The PDK used here is IHP SG13G2 with a modified .lib file: the timing, capacitance and power values were changed, while the .lef, .gds and wire RC files are unchanged. All results below are for the modified .lib, and differ from what the original PDK gives.

$ cat src/rtl/dcf77_pkg.sv
// Shared types and telegram bit positions for the DCF77 frame sequencer.
// Bit positions are absolute second numbers within the minute telegram.
package dcf77_pkg;

    typedef enum logic [1:0] {
        SYNC    = 2'd0,
        COLLECT = 2'd1,
        CHECK   = 2'd2
    } state_t;

    localparam int FRAME_BITS = 59;

    // Start-of-time bit; everything below it (except bit 0) is not needed.
    localparam int TEL_LO  = 20;

    localparam int MIN_LO  = 21;
    localparam int MIN_HI  = 27;
    localparam int P1      = 28;
    localparam int HOUR_LO = 29;
    localparam int HOUR_HI = 34;
    localparam int P2      = 35;
    localparam int DAY_LO  = 36;
    localparam int DAY_HI  = 41;
    localparam int WDAY_LO = 42;
    localparam int WDAY_HI = 44;
    localparam int MON_LO  = 45;
    localparam int MON_HI  = 49;
    localparam int YEAR_LO = 50;
    localparam int YEAR_HI = 57;
    localparam int P3      = 58;

    function automatic logic digit_gt9(input logic [3:0] d);
        return d > 4'd9;
    endfunction

endpackage

$ cat src/rtl/dcf77_gap_timer.sv
// Gap timer: counts 1 ms ticks since the last decoded second and flags the
// minute marker (missing second 59) and loss of signal.
module dcf77_gap_timer #(
    parameter int GAP_MS  = 1500,
    parameter int LOSS_MS = 2500,
    parameter int CNT_W   = 12
) (
    input  logic clk_in,
    input  logic rst_n_in,
    input  logic tick_in,
    input  logic flag_in,
    output logic marker_out,
    output logic loss_out
);

    localparam logic [CNT_W-1:0] GAP_PRE  = CNT_W'(GAP_MS - 1);
    localparam logic [CNT_W-1:0] LOSS_PRE = CNT_W'(LOSS_MS - 1);
    localparam logic [CNT_W-1:0] LOSS_MAX = CNT_W'(LOSS_MS);

    logic [CNT_W-1:0] cnt;
    logic             armed;

    // A marker is only meaningful as a gap after at least one received
    // second, so a silent input after reset never looks like a minute edge.
    assign marker_out = tick_in && !flag_in && armed && (cnt == GAP_PRE);
    assign loss_out   = tick_in && !flag_in && (cnt == LOSS_PRE);

    // Flag clears the count (and wins over a coincident tick); ticks saturate at LOSS_MS.
    always_ff @(posedge clk_in or negedge rst_n_in) begin
        if (!rst_n_in) begin
            cnt   <= '0;
            armed <= 1'b0;
        end else if (flag_in) begin
            cnt   <= '0;
            armed <= 1'b1;
        end else if (tick_in && (cnt != LOSS_MAX)) begin
            cnt <= cnt + 1'b1;
        end
    end

endmodule

$ cat src/rtl/dcf77_frame_sequencer.sv
// DCF77 frame sequencer: frames the decoded second stream on minute markers,
// checks start bits and parity, and publishes validated BCD time/date.
// Optional build macro DCF77_RANGE_CHECK_EN adds BCD digit and field range
// checks to frame acceptance.
//
// state   | meaning
// --------+-----------------------------------------------------------
// SYNC    | no minute marker yet (or signal lost); flags ignored
// COLLECT | storing one bit per flag at position idx
// CHECK   | single cycle: judge the finished frame, restart at idx 0
module dcf77_frame_sequencer
    import dcf77_pkg::*;
#(
    parameter int GAP_MS  = 1500,
    parameter int LOSS_MS = 2500,
    parameter int CNT_W   = 12
) (
    input  logic       clk_in,
    input  logic       rst_n_in,
    input  logic       tick_in,
    input  logic       bit_in,
    input  logic       flag_in,
    output logic [6:0] min_out,
    output logic [5:0] hour_out,
    output logic [5:0] day_out,
    output logic [2:0] wday_out,
    output logic [4:0] month_out,
    output logic [7:0] year_out,
    output logic       valid_out,
    output logic       synced_out,
    output logic       err_out
);

    state_t                       state;
    logic [5:0]                   idx;
    logic                         start_bit;
    logic [FRAME_BITS-1:TEL_LO]   tel;
    logic                         marker;
    logic                         loss;
    logic                         frame_ok;
    logic                         range_ok;

    logic [6:0] f_min;
    logic [5:0] f_hour;
    logic [5:0] f_day;
    logic [2:0] f_wday;
    logic [4:0] f_mon;
    logic [7:0] f_year;

    dcf77_gap_timer #(
        .GAP_MS  (GAP_MS),
        .LOSS_MS (LOSS_MS),
        .CNT_W   (CNT_W)
    ) u_gap_timer (
        .clk_in     (clk_in),
        .rst_n_in   (rst_n_in),
        .tick_in    (tick_in),
        .flag_in    (flag_in),
        .marker_out (marker),
        .loss_out   (loss)
    );

    assign f_min  = tel[MIN_HI:MIN_LO];
    assign f_hour = tel[HOUR_HI:HOUR_LO];
    assign f_day  = tel[DAY_HI:DAY_LO];
    assign f_wday = tel[WDAY_HI:WDAY_LO];
    assign f_mon  = tel[MON_HI:MON_LO];
    assign f_year = tel[YEAR_HI:YEAR_LO];

`ifdef DCF77_RANGE_CHECK_EN
    // Reject non-decimal digits and calendar fields outside their legal range.
    always_comb begin
        range_ok = !( digit_gt9(f_min[3:0])  || (f_min[6:4] > 3'd5)
                   || digit_gt9(f_hour[3:0]) || (f_hour[5:4] == 2'd3)
                   || ((f_hour[5:4] == 2'd2) && (f_hour[3:0] > 4'd3))
                   || digit_gt9(f_day[3:0])  || (f_day == 6'h00)
                   || ((f_day[5:4] == 2'd3) && (f_day[3:0] > 4'd1))
                   || (f_wday == 3'd0)
                   || digit_gt9(f_mon[3:0])  || (f_mon == 5'h00)
                   || (f_mon[4] && (f_mon[3:0] > 4'd2))
                   || digit_gt9(f_year[3:0]) || digit_gt9(f_year[7:4]) );
    end
`else
    assign range_ok = 1'b1;
`endif

    // Frame is good with exactly 59 bits, correct start bits and even parity per block.
    assign frame_ok = (idx == 6'(FRAME_BITS)) && !start_bit && tel[TEL_LO]
                   && !(^tel[P1:MIN_LO]) && !(^tel[P2:HOUR_LO]) && !(^tel[P3:DAY_LO])
                   && range_ok;

    // Sequencing FSM with registered time outputs and status pulses.
    always_ff @(posedge clk_in or negedge rst_n_in) begin
        if (!rst_n_in) begin
            state      <= SYNC;
            idx        <= '0;
            start_bit  <= 1'b0;
            tel        <= '0;
            min_out    <= '0;
            hour_out   <= '0;
            day_out    <= '0;
            wday_out   <= '0;
            month_out  <= '0;
            year_out   <= '0;
            valid_out  <= 1'b0;
            synced_out <= 1'b0;
            err_out    <= 1'b0;
        end else begin
            valid_out <= 1'b0;
            err_out   <= 1'b0;
            case (state)
                SYNC: begin
                    if (marker) begin
                        state      <= COLLECT;
                        idx        <= '0;
                        synced_out <= 1'b1;
                    end
                end
                COLLECT: begin
                    if (loss) begin
                        state      <= SYNC;
                        synced_out <= 1'b0;
                    end else if (marker) begin
                        state <= CHECK;
                    end else if (flag_in) begin
                        if (idx == 6'(FRAME_BITS)) begin
                            // A 60th second (leap second) cannot be framed.
                            err_out <= 1'b1;
                            state   <= SYNC;
                        end else begin
                            if (idx == 6'd0) begin
                                start_bit <= bit_in;
                            end else if (idx >= 6'(TEL_LO)) begin
                                tel[idx] <= bit_in;
                            end
                            idx <= idx + 6'd1;
                        end
                    end
                end
                CHECK: begin
                    state <= COLLECT;
                    if (frame_ok) begin
                        min_out   <= f_min;
                        hour_out  <= f_hour;
                        day_out   <= f_day;
                        wday_out  <= f_wday;
                        month_out <= f_mon;
                        year_out  <= f_year;
                        valid_out <= 1'b1;
                    end else begin
                        err_out <= 1'b1;
                    end
                    // The first second of the next minute may already be arriving.
                    if (flag_in) begin
                        start_bit <= bit_in;
                        idx       <= 6'd1;
                    end else begin
                        idx <= '0;
                    end
                end
                default: begin
                    state <= SYNC;
                end
            endcase
        end
    end

endmodule
$ cat config.mk
export PLATFORM = ihp-sg13g2
export DESIGN_NAME = dcf77_frame_sequencer
export DESIGN_NICKNAME = d
export VERILOG_FILES = /design/src/rtl/dcf77_pkg.sv /design/src/rtl/dcf77_gap_timer.sv /design/src/rtl/dcf77_frame_sequencer.sv
export SDC_FILE = /design/constraint.sdc
export NUM_CORES = 1
export LEC_CHECK = 0
export BUFFER_PORTS_ARGS = -buffer_cell sg13g2_buf_2
export CORE_AREA = 20 20 127 156
export DETAILED_ROUTE_END_ITERATION = 16
export DIE_AREA = 0 0 147 176
export LIB_FILES = /design/modified/sg13g2_stdcell_typ_1p20V_25C.lib
export PLACE_DENSITY = 0.91
export SYNTH_ARGS = -nofsm -noshare
export SYNTH_HDL_FRONTEND = slang
export SYNTH_SLANG_ARGS = --single-unit
$ cat constraint.sdc
create_clock -name clk_in -period 3.6 [get_ports clk_in]
set_input_delay 1.08 -clock clk_in [delete_from_list [all_inputs] [get_ports clk_in]]
set_output_delay 1.08 -clock clk_in [all_outputs]
set_load 0.05 [all_outputs]
$ cat ihp-sg13g2_excerpts/config.mk
# From ihp-sg13g2/config.mk (excerpt)
# A value set with ?= is a default, which the design's own settings replace.
export DONT_USE_CELLS += \
sg13g2_lgcp_1 \
sg13g2_sighold \
sg13g2_slgcp_1 \
sg13g2_dfrbp_2
export IO_PLACER_V ?= Metal2
export IO_PLACER_H ?= Metal3
export MIN_ROUTING_LAYER    ?= Metal2
export MAX_ROUTING_LAYER    ?= Metal5
$ cat ihp-sg13g2_excerpts/tech.lef
# From ihp-sg13g2/lef/sg13g2_tech.lef (excerpt)
LAYER Metal1
  TYPE ROUTING ;
  DIRECTION HORIZONTAL ;
  PITCH 0.42 ;
  WIDTH 0.16 ;
END Metal1
LAYER Metal2
  TYPE ROUTING ;
  DIRECTION VERTICAL ;
  PITCH 0.48 ;
  WIDTH 0.20 ;
END Metal2
LAYER Metal3
  TYPE ROUTING ;
  DIRECTION HORIZONTAL ;
  PITCH 0.42 ;
  WIDTH 0.20 ;
END Metal3
LAYER Metal4
  TYPE ROUTING ;
  DIRECTION VERTICAL ;
  PITCH 0.48 ;
  WIDTH 0.20 ;
END Metal4
LAYER Metal5
  TYPE ROUTING ;
  DIRECTION HORIZONTAL ;
  PITCH 0.42 ;
  WIDTH 0.20 ;
END Metal5
# From ihp-sg13g2/lef/sg13g2_stdcell.lef (excerpt)
SITE CoreSite
  CLASS CORE ;
  SIZE 0.48 BY 3.78 ;
END CoreSite
$ cat ihp-sg13g2_excerpts/setRC.tcl
# From ihp-sg13g2/setRC.tcl (excerpt)
# Resistance in kohm and capacitance in pF, per um of wire. Final timing uses extracted values instead.
set_layer_rc -layer Metal2 -resistance 2.53519E-03 -capacitance 1.69121E-04
set_layer_rc -layer Metal3 -resistance 1.54329E-03 -capacitance 1.82832E-04
set_layer_rc -layer Metal4 -resistance 6.31424E-04 -capacitance 1.66454E-04
set_layer_rc -layer Metal5 -resistance 6.84051E-04 -capacitance 8.57431E-05
set_wire_rc -signal -resistance 2.07259E-03 -capacitance 1.73072E-04
set_wire_rc -clock -resistance 2.48603E-03 -capacitance 1.44812E-04
$ cat ihp-sg13g2_excerpts/modified/cells.lib
/* modified .lib: these are not the original PDK's values */
/* An excerpt, not the whole library; the values are the modified ones that the flow read. Cells:
   for some kinds of gate, the type with the most instances after synthesis (run 1). It also covers
   part of the worst setup path after layout (run 1). Some of that path's arcs have their delay
   table, with only the index points near the path's slews and loads. The other tables are samples,
   cut to their first index points. Other cells, attributes and tables are omitted. */
/* /design/modified/sg13g2_stdcell_typ_1p20V_25C.lib (modified) */
library (sg13g2_stdcell_typ_1p20V_25C) {
  delay_model : table_lookup;
  capacitive_load_unit (1,pf);
  leakage_power_unit : "1pW";
  time_unit : "1ns";
  voltage_unit : "1V";
  nom_voltage : 1.2;
  power_lut_template (POWER_7x7ds1) {
    variable_1 : input_transition_time;
    variable_2 : total_output_net_capacitance;
  }
  lu_table_template (TIMING_DELAY_7x7ds1) {
    variable_1 : input_net_transition;
    variable_2 : total_output_net_capacitance;
  }
  power_lut_template (passive_POWER_7x1ds1) {
    variable_1 : input_transition_time;
  }
  cell (sg13g2_a21oi_1) {
    area : 9.072;
    cell_leakage_power : 70.9757;
    pin (Y) {
      direction : "output";
      function : "!((A1*A2)+B1)";
      timing () {
        related_pin : "A1";
        timing_sense : negative_unate;
        timing_type : combinational;
        cell_rise (TIMING_DELAY_7x7ds1) {
          index_1 ("0.0186, 0.0966, 0.174");
          index_2 ("0.001, 0.0234, 0.039");
          values ( \
            "0.0351826, 0.134027, 0.201552", \
            "0.0544859, 0.158371, 0.226214", \
            "0.0650524, 0.178839, 0.247545" \
          );
        }
      }
    }
    pin (A1) {
      direction : "input";
      capacitance : 0.00322489;
    }
    pin (A2) {
      direction : "input";
      capacitance : 0.00326295;
    }
    pin (B1) {
      direction : "input";
      capacitance : 0.00307977;
    }
  }
  cell (sg13g2_and2_1) {
    area : 9.072;
    cell_leakage_power : 119.721;
    pin (X) {
      direction : "output";
      function : "(A*B)";
      timing () {
        related_pin : "A";
        timing_sense : positive_unate;
        timing_type : combinational;
        cell_rise (TIMING_DELAY_7x7ds1) {
          index_1 ("0.0186, 0.0966, 0.174");
          index_2 ("0.001, 0.0234, 0.039");
          values ( \
            "0.0570158, 0.116171, 0.153755", \
            "0.084699, 0.144691, 0.18221", \
            "0.102865, 0.163568, 0.201281" \
          );
        }
      }
    }
    pin (A) {
      direction : "input";
      capacitance : 0.00211032;
    }
    pin (B) {
      direction : "input";
      capacitance : 0.00210498;
    }
  }
  cell (sg13g2_buf_1) {
    area : 7.2576;
    cell_leakage_power : 75.0156;
    pin (X) {
      direction : "output";
      function : "A";
    }
    pin (A) {
      direction : "input";
      capacitance : 0.00255763;
    }
  }
  cell (sg13g2_buf_2) {
    area : 9.072;
    pin (X) {
      direction : "output";
      function : "A";
      timing () {
        related_pin : "A";
        timing_sense : positive_unate;
        timing_type : combinational;
        cell_rise (TIMING_DELAY_7x7ds1) {
          index_1 ("0.0186, 0.0966");
          index_2 ("0.0468, 0.078, 0.1296");
          values ( \
            "0.157753, 0.212459, 0.302397", \
            "0.205904, 0.26055, 0.350426" \
          );
        }
      }
    }
    pin (A) {
      direction : "input";
      capacitance : 0.00295976;
    }
  }
  cell (sg13g2_dfrbpq_1) {
    area : 48.9888;
    cell_leakage_power : 387.992;
    pin (Q) {
      direction : "output";
      function : "IQ";
      timing () {
        related_pin : "CLK";
        timing_sense : non_unate;
        timing_type : rising_edge;
        cell_rise (TIMING_DELAY_7x7ds1) {
          index_1 ("0.0186, 0.0966, 0.174");
          index_2 ("0.001, 0.0234, 0.039");
          values ( \
            "0.117234, 0.166167, 0.198654", \
            "0.145412, 0.194776, 0.227351", \
            "0.164664, 0.213938, 0.246503" \
          );
        }
      }
    }
    pin (CLK) {
      direction : "input";
      capacitance : 0.00301895;
      internal_power () {
        rise_power (passive_POWER_7x1ds1) {
          index_1 ("0.0186, 0.0966");
          values ( \
            "0.0132562, 0.0127926" \
          );
        }
      }
    }
    pin (D) {
      direction : "input";
      capacitance : 0.00154739;
    }
    pin (RESET_B) {
      direction : "input";
      capacitance : 0.00554446;
    }
    ff (IQ,IQN) {
      clear : "RESET_B'";
      clocked_on : "CLK";
      next_state : "D";
    }
  }
  cell (sg13g2_inv_1) {
    area : 5.4432;
    cell_leakage_power : 52.2927;
    pin (Y) {
      direction : "output";
      function : "!(A)";
      timing () {
        related_pin : "A";
        timing_sense : negative_unate;
        timing_type : combinational;
        cell_rise (TIMING_DELAY_7x7ds1) {
          index_1 ("0.0186, 0.0966, 0.174");
          index_2 ("0.001, 0.0234");
          values ( \
            "0.0197421, 0.081501", \
            "0.0382401, 0.122284", \
            "0.0474809, 0.154589" \
          );
        }
      }
    }
    pin (A) {
      direction : "input";
      capacitance : 0.0029248;
    }
  }
  cell (sg13g2_mux2_1) {
    area : 18.144;
    cell_leakage_power : 182.291;
    pin (X) {
      direction : "output";
      function : "(!S*A0)+(S*A1)";
      timing () {
        related_pin : "A0";
        timing_sense : positive_unate;
        timing_type : combinational;
        cell_rise (TIMING_DELAY_7x7ds1) {
          index_1 ("0.0186, 0.0966");
          index_2 ("0.001, 0.0234");
          values ( \
            "0.0785401, 0.148746", \
            "0.113845, 0.184382" \
          );
        }
      }
      internal_power () {
        related_pin : "S";
        rise_power (POWER_7x7ds1) {
          index_1 ("0.0186, 0.0966");
          index_2 ("0.001, 0.0234");
          values ( \
            "0.0115275, 0.0120109", \
            "0.0114115, 0.0118703" \
          );
        }
      }
    }
    pin (A0) {
      direction : "input";
      capacitance : 0.00280836;
    }
    pin (A1) {
      direction : "input";
      capacitance : 0.00291346;
    }
    pin (S) {
      direction : "input";
      capacitance : 0.00510081;
    }
  }
  cell (sg13g2_nand2_1) {
    area : 7.2576;
    cell_leakage_power : 80.4331;
    pin (Y) {
      direction : "output";
      function : "!(A*B)";
      timing () {
        related_pin : "A";
        timing_sense : negative_unate;
        timing_type : combinational;
        cell_rise (TIMING_DELAY_7x7ds1) {
          index_1 ("0.0186, 0.0966, 0.174");
          index_2 ("0.001, 0.0234");
          values ( \
            "0.022718, 0.0868603", \
            "0.0437056, 0.129513", \
            "0.0541793, 0.163308" \
          );
        }
      }
    }
    pin (A) {
      direction : "input";
      capacitance : 0.00285707;
    }
    pin (B) {
      direction : "input";
      capacitance : 0.00294834;
    }
  }
  cell (sg13g2_nor2_1) {
    area : 7.2576;
    cell_leakage_power : 43.9495;
    pin (Y) {
      direction : "output";
      function : "!(A+B)";
      timing () {
        related_pin : "A";
        timing_sense : negative_unate;
        timing_type : combinational;
        cell_rise (TIMING_DELAY_7x7ds1) {
          index_1 ("0.0186, 0.0966, 0.174");
          index_2 ("0.001, 0.0234, 0.039");
          values ( \
            "0.0432063, 0.178105, 0.270577", \
            "0.0675789, 0.210161, 0.302945", \
            "0.080822, 0.238132, 0.332099" \
          );
        }
      }
    }
    pin (A) {
      direction : "input";
      capacitance : 0.00228051;
    }
    pin (B) {
      direction : "input";
      capacitance : 0.00218929;
    }
  }
  cell (sg13g2_o21ai_1) {
    area : 9.072;
    cell_leakage_power : 110.177;
    pin (Y) {
      direction : "output";
      function : "!((A1+A2)*B1)";
      timing () {
        related_pin : "A1";
        timing_sense : negative_unate;
        timing_type : combinational;
        cell_rise (TIMING_DELAY_7x7ds1) {
          index_1 ("0.0186, 0.0966, 0.174");
          index_2 ("0.001, 0.0234, 0.039");
          values ( \
            "0.0648363, 0.216918, 0.321054", \
            "0.0924879, 0.248351, 0.352762", \
            "0.110467, 0.275252, 0.380045" \
          );
        }
      }
    }
    pin (A1) {
      direction : "input";
      capacitance : 0.0032704;
    }
    pin (A2) {
      direction : "input";
      capacitance : 0.00324038;
    }
    pin (B1) {
      direction : "input";
      capacitance : 0.00311334;
    }
  }
  cell (sg13g2_or2_1) {
    area : 9.072;
    cell_leakage_power : 60.8944;
    pin (X) {
      direction : "output";
      function : "(A+B)";
      timing () {
        related_pin : "A";
        timing_sense : positive_unate;
        timing_type : combinational;
        cell_rise (TIMING_DELAY_7x7ds1) {
          index_1 ("0.0186, 0.0966, 0.174");
          index_2 ("0.001, 0.0234");
          values ( \
            "0.0383294, 0.0831919", \
            "0.0636007, 0.108819", \
            "0.079898, 0.125708" \
          );
        }
      }
    }
    pin (A) {
      direction : "input";
      capacitance : 0.00271563;
    }
    pin (B) {
      direction : "input";
      capacitance : 0.00252683;
    }
  }
  cell (sg13g2_xnor2_1) {
    area : 14.5152;
    cell_leakage_power : 194.767;
    pin (Y) {
      direction : "output";
      function : "!(A^B)";
      timing () {
        related_pin : "A";
        timing_sense : non_unate;
        timing_type : combinational;
        cell_rise (TIMING_DELAY_7x7ds1) {
          index_1 ("0.0186, 0.0966, 0.174");
          index_2 ("0.001, 0.0234, 0.039");
          values ( \
            "0.0397092, 0.136083, 0.201733", \
            "0.0598146, 0.159566, 0.225482", \
            "0.0723045, 0.179848, 0.246333" \
          );
        }
      }
      internal_power () {
        related_pin : "B";
        rise_power (POWER_7x7ds1) {
          index_1 ("0.0186, 0.0966");
          index_2 ("0.001, 0.0234, 0.039");
          values ( \
            "0.0137616, 0.0137044, 0.0133922", \
            "0.0131782, 0.013451, 0.0133847" \
          );
        }
      }
    }
    pin (A) {
      direction : "input";
      capacitance : 0.00466609;
    }
    pin (B) {
      direction : "input";
      capacitance : 0.0042233;
    }
  }
}
The following results are with the modified .lib, not the original.
Cells and area after synthesis (run 1), for the excerpt's cell types
{"cell": "dfrbpq_1", "count": 99, "total_area_um2": 4849.9}
{"cell": "mux2_1", "count": 75, "total_area_um2": 1360.8}
{"cell": "nand2_1", "count": 57, "total_area_um2": 413.7}
{"cell": "xnor2_1", "count": 39, "total_area_um2": 566.1}
{"cell": "nor2_1", "count": 26, "total_area_um2": 188.7}
{"cell": "buf_1", "count": 16, "total_area_um2": 116.1}
{"cell": "o21ai_1", "count": 10, "total_area_um2": 90.7}
{"cell": "inv_1", "count": 9, "total_area_um2": 49.0}
{"cell": "and2_1", "count": 6, "total_area_um2": 54.4}
{"cell": "a21oi_1", "count": 4, "total_area_um2": 36.3}
{"cell": "or2_1", "count": 1, "total_area_um2": 9.1}
{"cell": "other types (17)", "count": 68, "total_area_um2": 988.8}
{"cell": "total", "count": 410, "total_area_um2": 8723.6}

Cell delays on the worst setup path of the routed design (run 1)
Loads are pin plus wire capacitance. Wire resistance can move a delay away from a plain table lookup.
{"block": "layout_launch", "path_type": "register to output", "launch_clk_at_ns": 0.4498}
{"cell": "dfrbpq_1", "pins": "CLK -> Q", "edge_in_out": "rise -> rise", "input_wire_delay_ns": 0.0000, "in_slew_ns": 0.0496, "output_load_pF": 0.0115, "arc_delay_ns": 0.1514, "t_out_ns": 0.6012}
{"cell": "buf_2", "pins": "A -> X", "edge_in_out": "rise -> rise", "input_wire_delay_ns": 0.0001, "in_slew_ns": 0.0419, "output_load_pF": 0.0592, "arc_delay_ns": 0.1925, "t_out_ns": 0.7938}
{"block": "layout_path_end", "arrival_ns": 0.7959, "required_ns": 2.5200, "slack_ns": 1.7241}

The following results are with the modified .lib, not the original.
==> run_results.csv, run 1 <==
group,metric,value,unit
run_status,status,"finished with violations",
run_status,violations,"fanout limit",
placed_design,dpl.hpwl,10100,um
die,die_x,147,um
final_layout,fin_area,0.00945,sq mm
setup_path,max_stage_delay,0.19,ns
sta,finalSetupTns,0,ns
setup_path,worst-endpoint-required,2.52,ns
clock_tree,cts_buffers,17,
final_layout,nFillCells,618,
clock_tree,path_clk_slew,0.05,ns
drt,wirelength,13100,um
setup_path,slowest_stage,"buf_2",
sta,final_max_slew_viol_count,0,
setup_path,path_max_fanout,2,
sta,clock_skew,0.00579,ns
drt,drt_iter0_drc,167,
placed_design,dpl_worst_slack,1.39,ns
clock_tree,postCtsHoldBufs,0,
placed_design,gp_congestion,0.490,
final_layout,final_common_cell,"dfrbpq_1",
sta,finalSetupViolations,0,
global_routing,grt_pass1_wl,20800,um
power,vdd_ir_drop_max,0.00378,V
final_layout,finalNonFillerCells,490,
clock_tree,cts_max_path_buffers,2,
drt,via_per_inst,6.25,
synth,yosys_register_bits,99,
synth,syn_inst,410,
drt,post-route-drc-count,0,
clock_tree,cts_tree,"done",
clock_tree,clock-sinks,99,
clock_tree,cts_resized,0,
drt,vias,3061,
clock_tree,h-tree-depth,4,
final_layout,area.growth.synth_to_final,8.36,%
sta,period_needed,1.88,ns
drt,firstDrtPassIters,4,
sta,slew_headroom,0.794,
die,n_tap_cell,0,
clock_tree,postCtsSetupRepairBufs,0,
setup_path,worstSetupEndpointType,"primary output",
die,die_h,176,um
global_routing,grt_pass1_vias,3136,
sta,rsz0062_at_grt,"false",
power,power_density,379,mW/mm^2
sta,setup_ws,1.72,ns
die,rows,35,
setup_path,worst_ep_arrival_time,0.80,ns
power,leakage,211,nW
final_layout,n_antenna_cell,0,
placed_design,port_buffers,42,
placed_design,place_area,0.00894,sq mm
setup_path,path_class,"reg2out",
synth,synth_warnings,1,
drt,antenna_left,0,
final_layout,layout-drive-gt1-share,0.165,
global_routing,overflow,0,
die,design.core.area,0.0141,sq mm
final_layout,mostFrequentLayoutCells,"dfrbpq_1 (99), mux2_1 (75), buf_2 (58)",
setup_path,critPathBufInv,1,
setup_path,worstPathCellList,"buf_2",
global_routing,grt_max_degree,17,
die,start_util,0.619,
setup_path,path_delay_family,"buffers and inverters",
die,die-area,0.0259,sq mm
sta,drv_fanout,1,
run,maxCapViolCount,0,
global_routing,antenna_found_initial,0,
synth,synth_fp_nets,415,
global_routing,grt_usage,0.0713,
synth,synth.distinct_cells,28,
clock_tree,cts-root-buf,"buf_4",
final_layout,fin_nets,484,
sta,hold_viol,0,
sta,fmax,0.533,GHz
synth,yosysSeqAreaShare,0.556,
sta,fin_crit_sh,0.521,
drt,wl_per_cell,26.7,um
synth,synth.avg_cell_area,21.3,sq um
worst_hold_path,hold_path_class,"reg2reg",
setup_path,critPathLaunchType,"register",
synth,syn-cell-area,0.00872,sq mm
power,power,3.59,mW
sta,worstMarginPinSlew,0.518,ns
clock_tree,insertion_delay,0.45,ns
die,io_pins,43,
placed_design,place_inst,460,
-- Yosys cell counts, drive strengths merged --
master | instances | area share
a21oi | 4 | 0.0042
a22oi | 2 | 0.0025
and2 | 6 | 0.0062
and3 | 2 | 0.0029
and4 | 1 | 0.0017
buf | 25 | 0.047
dfrbpq | 99 | 0.56
inv | 9 | 0.0056
mux2 | 76 | 0.16
nand2 | 59 | 0.050
nand2b | 6 | 0.0062
nand3 | 6 | 0.0062
nand3b | 3 | 0.0044
nand4 | 6 | 0.0075
nor2 | 26 | 0.022
nor2b | 3 | 0.0031
nor3 | 8 | 0.0083
nor4 | 7 | 0.012
o21ai | 10 | 0.010
or2 | 1 | 0.0010
xnor2 | 39 | 0.065
xor2 | 12 | 0.020
-- where the power goes --
part           switching (mW)  total [mW]  internal [mW]
logic                   0.260       0.602          0.342
registers              0.0833        2.07           1.98
clock network           0.282       0.915          0.633
-- cell type report --
cell class	instances	area, sq um	share of cell area
Clock buffer	30	510	0.0539
Inverter	9	49.0	0.00518
Multi-Input combinational cell	277	3420	0.362
Sequential cell	99	4850	0.513
Timing Repair Buffer	75	626	0.0662
-- registers in the layout (all words and copies together), names as in the netlist --
register,cells
min_out,7
month_out,5
hour_out,6
u_gap_timer.cnt,12
valid_out,1
wday_out,3
tel,39
err_out,1
state,2
day_out,6
idx,6
synced_out,1
u_gap_timer.armed,1
start_bit,1
year_out,8
-- worst paths after layout --
kind	startpoint	to	slack, ns	depth (start not counted)
worst max register to register	idx[5]	hour_out[3]	1.76	8
worst min register to register	u_gap_timer.armed	u_gap_timer.armed	0.23	1
min in group asynchronous	rst_n_in	min_out[0]	0.87	1
max in group asynchronous	rst_n_in	hour_out[3]	1.86	4
worst min-delay path	u_gap_timer.armed	u_gap_timer.armed	0.23	1
worst max-delay path	hour_out[0]	hour_out[0]	1.72	1
-- cell families after synthesis --
| group | share of synthesized area |
|---|---|
| buf+inv | 0.0522 |
| mux | 0.158 |
| compound gates | 0.0170 |
| xor+xnor | 0.0849 |
| simple gates | 0.132 |
| flops | 0.556 |
-- layer usage --
metal,track usage,vias to the layer above,wire length [um],share of wire
Metal1,-,1610,-,-
Metal5,0,-,0,0
Metal3,0.0990,81,5150,0.39
Metal2,0.194,1370,7370,0.56
Metal4,0.00446,0,543,0.042
-- stage by stage --
stage,hold slack [ns],util
6_report,0.227,0.671
2_1_floorplan,0.204,-
5_1_grt,0.244,0.671
4_1_cts,0.233,0.671
3_5_place_dp,0.221,0.634
3_3_place_gp,0.212,0.634
Power figures use the tool's default switching activity.
==> run 2: changes to the inputs <==
Settings changed: ABC_AREA set to 1, CORE_AREA 20 20 127 156 to 20 20 136 168, DIE_AREA 0 0 147 176 to 0 0 156 188, PLACE_DENSITY 0.91 to 0.87.
Clock period 3.6 ns to 1.9 ns, I/O delays scaled along.
The following results are with the modified .lib, not the original.
==> run 2 against run 1 <==
The flow still finishes with violations (fanout limit). Final cell count increased by 42%. Area after synthesis is 13% higher. Non-clock buffer count increased by 11. Combinational power shrank 87%. Worst hold slack lost 0.0087 ns. Sequential power up 60%. Clock skew grew 0.0055 ns. Final area grew 16%. Largest cell class unchanged. Highest routed layer is now Metal5.
==> run_results.csv, run 2 <==
group,metric,value,unit
clock_tree,postCtsSetupRepairBufs,0,
placed_design,gp_congestion,0.482,
die,rows,38,
synth,yosys_register_bits,99,
synth,yosysMostFrequentCell,"dfrbpq_1",
global_routing,overflow,0,
sta,clock_skew,0.0113,ns
clock_tree,path_clk_slew,0.04,ns
global_routing,grt_pass1_wl,28100,um
clock_tree,cts_resized,0,
setup_path,worst_ep_arrival_time,1.87,ns
clock_tree,cts_max_path_buffers,2,
sta,finalSetupViolations,0,
synth,syn-cell-area,0.00983,sq mm
synth,synth.distinct_cells,29,
clock_tree,insertion_delay,0.41,ns
final_layout,final_common_cell,"dfrbpq_1",
final_layout,top_regs,"tel: 39 flops, u_gap_timer.cnt: 12 flops, year_out: 8 flops",
final_layout,largest_register_ffs,39,
power,power,6.26,mW
setup_path,path_max_fanout,7,
synth,syn_inst,604,
final_layout,area.growth.synth_to_final,11.8,%
power,vdd_ir_drop_max,0.0121,V
synth,synth_area_leaders,"dfrbpq_1 (49%), nor2_1 (6.1%), a21oi_1 (4.9%)",
synth,synth_warnings,1,
clock_tree,cts_buffers,17,
sta,worstMarginPinSlew,0.507,ns
die,die_h,188,um
placed_design,place_inst,666,
clock_tree,cts-root-buf,"buf_8",
power,power_density,570,mW/mm^2
die,design.core.area,0.0166,sq mm
sta,fmax,0.645,GHz
synth,ys.flop_type,"dfrbpq_1",
sta,hold_viol,0,
die,die_x,156,um
drt,drt_iter0_drc,212,
final_layout,multi_input_area,0.00409,sq mm
setup_path,path_class,"reg2reg",
sta,final_max_slew_viol_count,0,
synth,synth.avg_cell_area,16.3,sq um
global_routing,grt_max_degree,17,
clock_tree,cts_tree,"done",
global_routing,antenna_found_initial,0,
run_status,status,"finished with violations",
sta,slew_headroom,0.798,
synth,ys_top_cells_by_count,"dfrbpq_1 (99), nor2_1 (82), inv_1 (72)",
synth,synth_top_cell_by_area,"dfrbpq_1",
sta,drv_fanout,1,
final_layout,nFillCells,783,
setup_path,critPathLaunchType,"register",
sta,finalSetupTns,0,ns
synth,yosysSeqAreaShare,0.493,
final_layout,fin_nets,690,
drt,via_per_inst,6.20,
clock_tree,h-tree-depth,4,
worst_hold_path,hold_path_class,"reg2reg",
drt,firstDrtPassIters,4,
synth,synth_fp_nets,609,
final_layout,regMostFlops,"tel",
setup_path,worst-endpoint-required,2.22,ns
sta,rsz0062_at_grt,"false",
global_routing,grt_pass1_vias,4335,
clock_tree,postCtsHoldBufs,0,
placed_design,dpl.hpwl,13500,um
drt,antenna_left,0,
drt,wirelength,17300,um
final_layout,n_antenna_cell,0,
die,start_util,0.592,
final_layout,mostFrequentLayoutCells,"dfrbpq_1 (99), nor2_1 (82), inv_1 (72)",
die,die-area,0.0293,sq mm
power,leakage,249,nW
final_layout,regArea,0.00485,sq mm
synth,yosysTopAreaCellShare,0.493,
final_layout,finalNonFillerCells,696,
clock_tree,clock-sinks,99,
placed_design,port_buffers,42,
final_layout,layout-drive-gt1-share,0.267,
setup_path,worstSetupEndpointType,"register",
global_routing,grt_usage,0.0833,
sta,fin_crit_sh,0.816,
drt,wl_per_cell,24.9,um
run,maxCapViolCount,0,
drt,post-route-drc-count,0,
sta,period_needed,1.55,ns
drt,vias,4316,
die,io_pins,43,
run_status,violations,"fanout limit",
die,n_tap_cell,0,
## run 2: worst paths after layout
path	end	slack, ns	from	cells past startpoint
worst min register to register	year_out[6]	0.22	year_out[6]	2
worst max register to register	month_out[2]	0.35	idx[5]	10
max in group asynchronous	tel[29]	0.91	rst_n_in	3
worst max-delay path	month_out[2]	0.35	idx[5]	10
min in group asynchronous	start_bit	0.46	rst_n_in	1
worst min-delay path	year_out[6]	0.22	year_out[6]	2
## run 2: per-layer routing
| metal | global-route usage | up-vias | wire, um | share of wire |
|---|---|---|---|---|
| Metal3 | 0.110 | 149 | 6550 | 0.38 |
| Metal1 | - | 2189 | - | - |
| Metal5 | 0 | - | 9 | 0.00052 |
| Metal4 | 0.00184 | 4 | 934 | 0.054 |
| Metal2 | 0.235 | 1974 | 9840 | 0.57 |
## run 2: cell type report
class	instances	share of cell area
multi-input combinational	407	0.372
inverter	74	0.0370
timing repair buffer	86	0.0708
sequential	99	0.441
clock buffer	30	0.0789
## run 2: where the power goes
part           switching [mW]  internal (mW)  total, mW
clock network           0.672           2.18       2.85
registers             0.00193           3.32       3.32
logic                  0.0543         0.0260     0.0804
total                   0.728           5.53       6.26
## run 2: worst max-delay path, cell delays in order (launching register included)
cell and delay, ns:
dfrbpq_1 0.17, nand3_1 0.21, nor2_2 0.16, inv_2 0.05, nor2_2 0.08, and3_1 0.13
nor2b_2 0.18, buf_4 0.22, buf_1 0.15, a21oi_2 0.05, nor2_2 0.06
## run 2: logic make-up (layout without fill, tap and decap cells)
family	Yosys count	count (layout)	synth area share
AO/OA/AOI/OAI	101	101	0.110
XOR/XNOR	39	39	0.0576
buffers and inverters	98	190	0.0908
flip-flops	99	99	0.493
AND/OR/NAND/NOR	267	267	0.248
## run 2: metrics by stage
stage	utilization	instance area [sq um]	worst slack, ns	hold slack, ns
floorplan	-	9830	0.522	0.199
global placement	0.609	10100	0.155	0.209
detailed placement	0.609	10100	0.101	0.210
CTS	0.661	11000	0.352	0.219
global route	0.661	11000	0.188	0.227
finish	0.661	11000	0.350	0.219
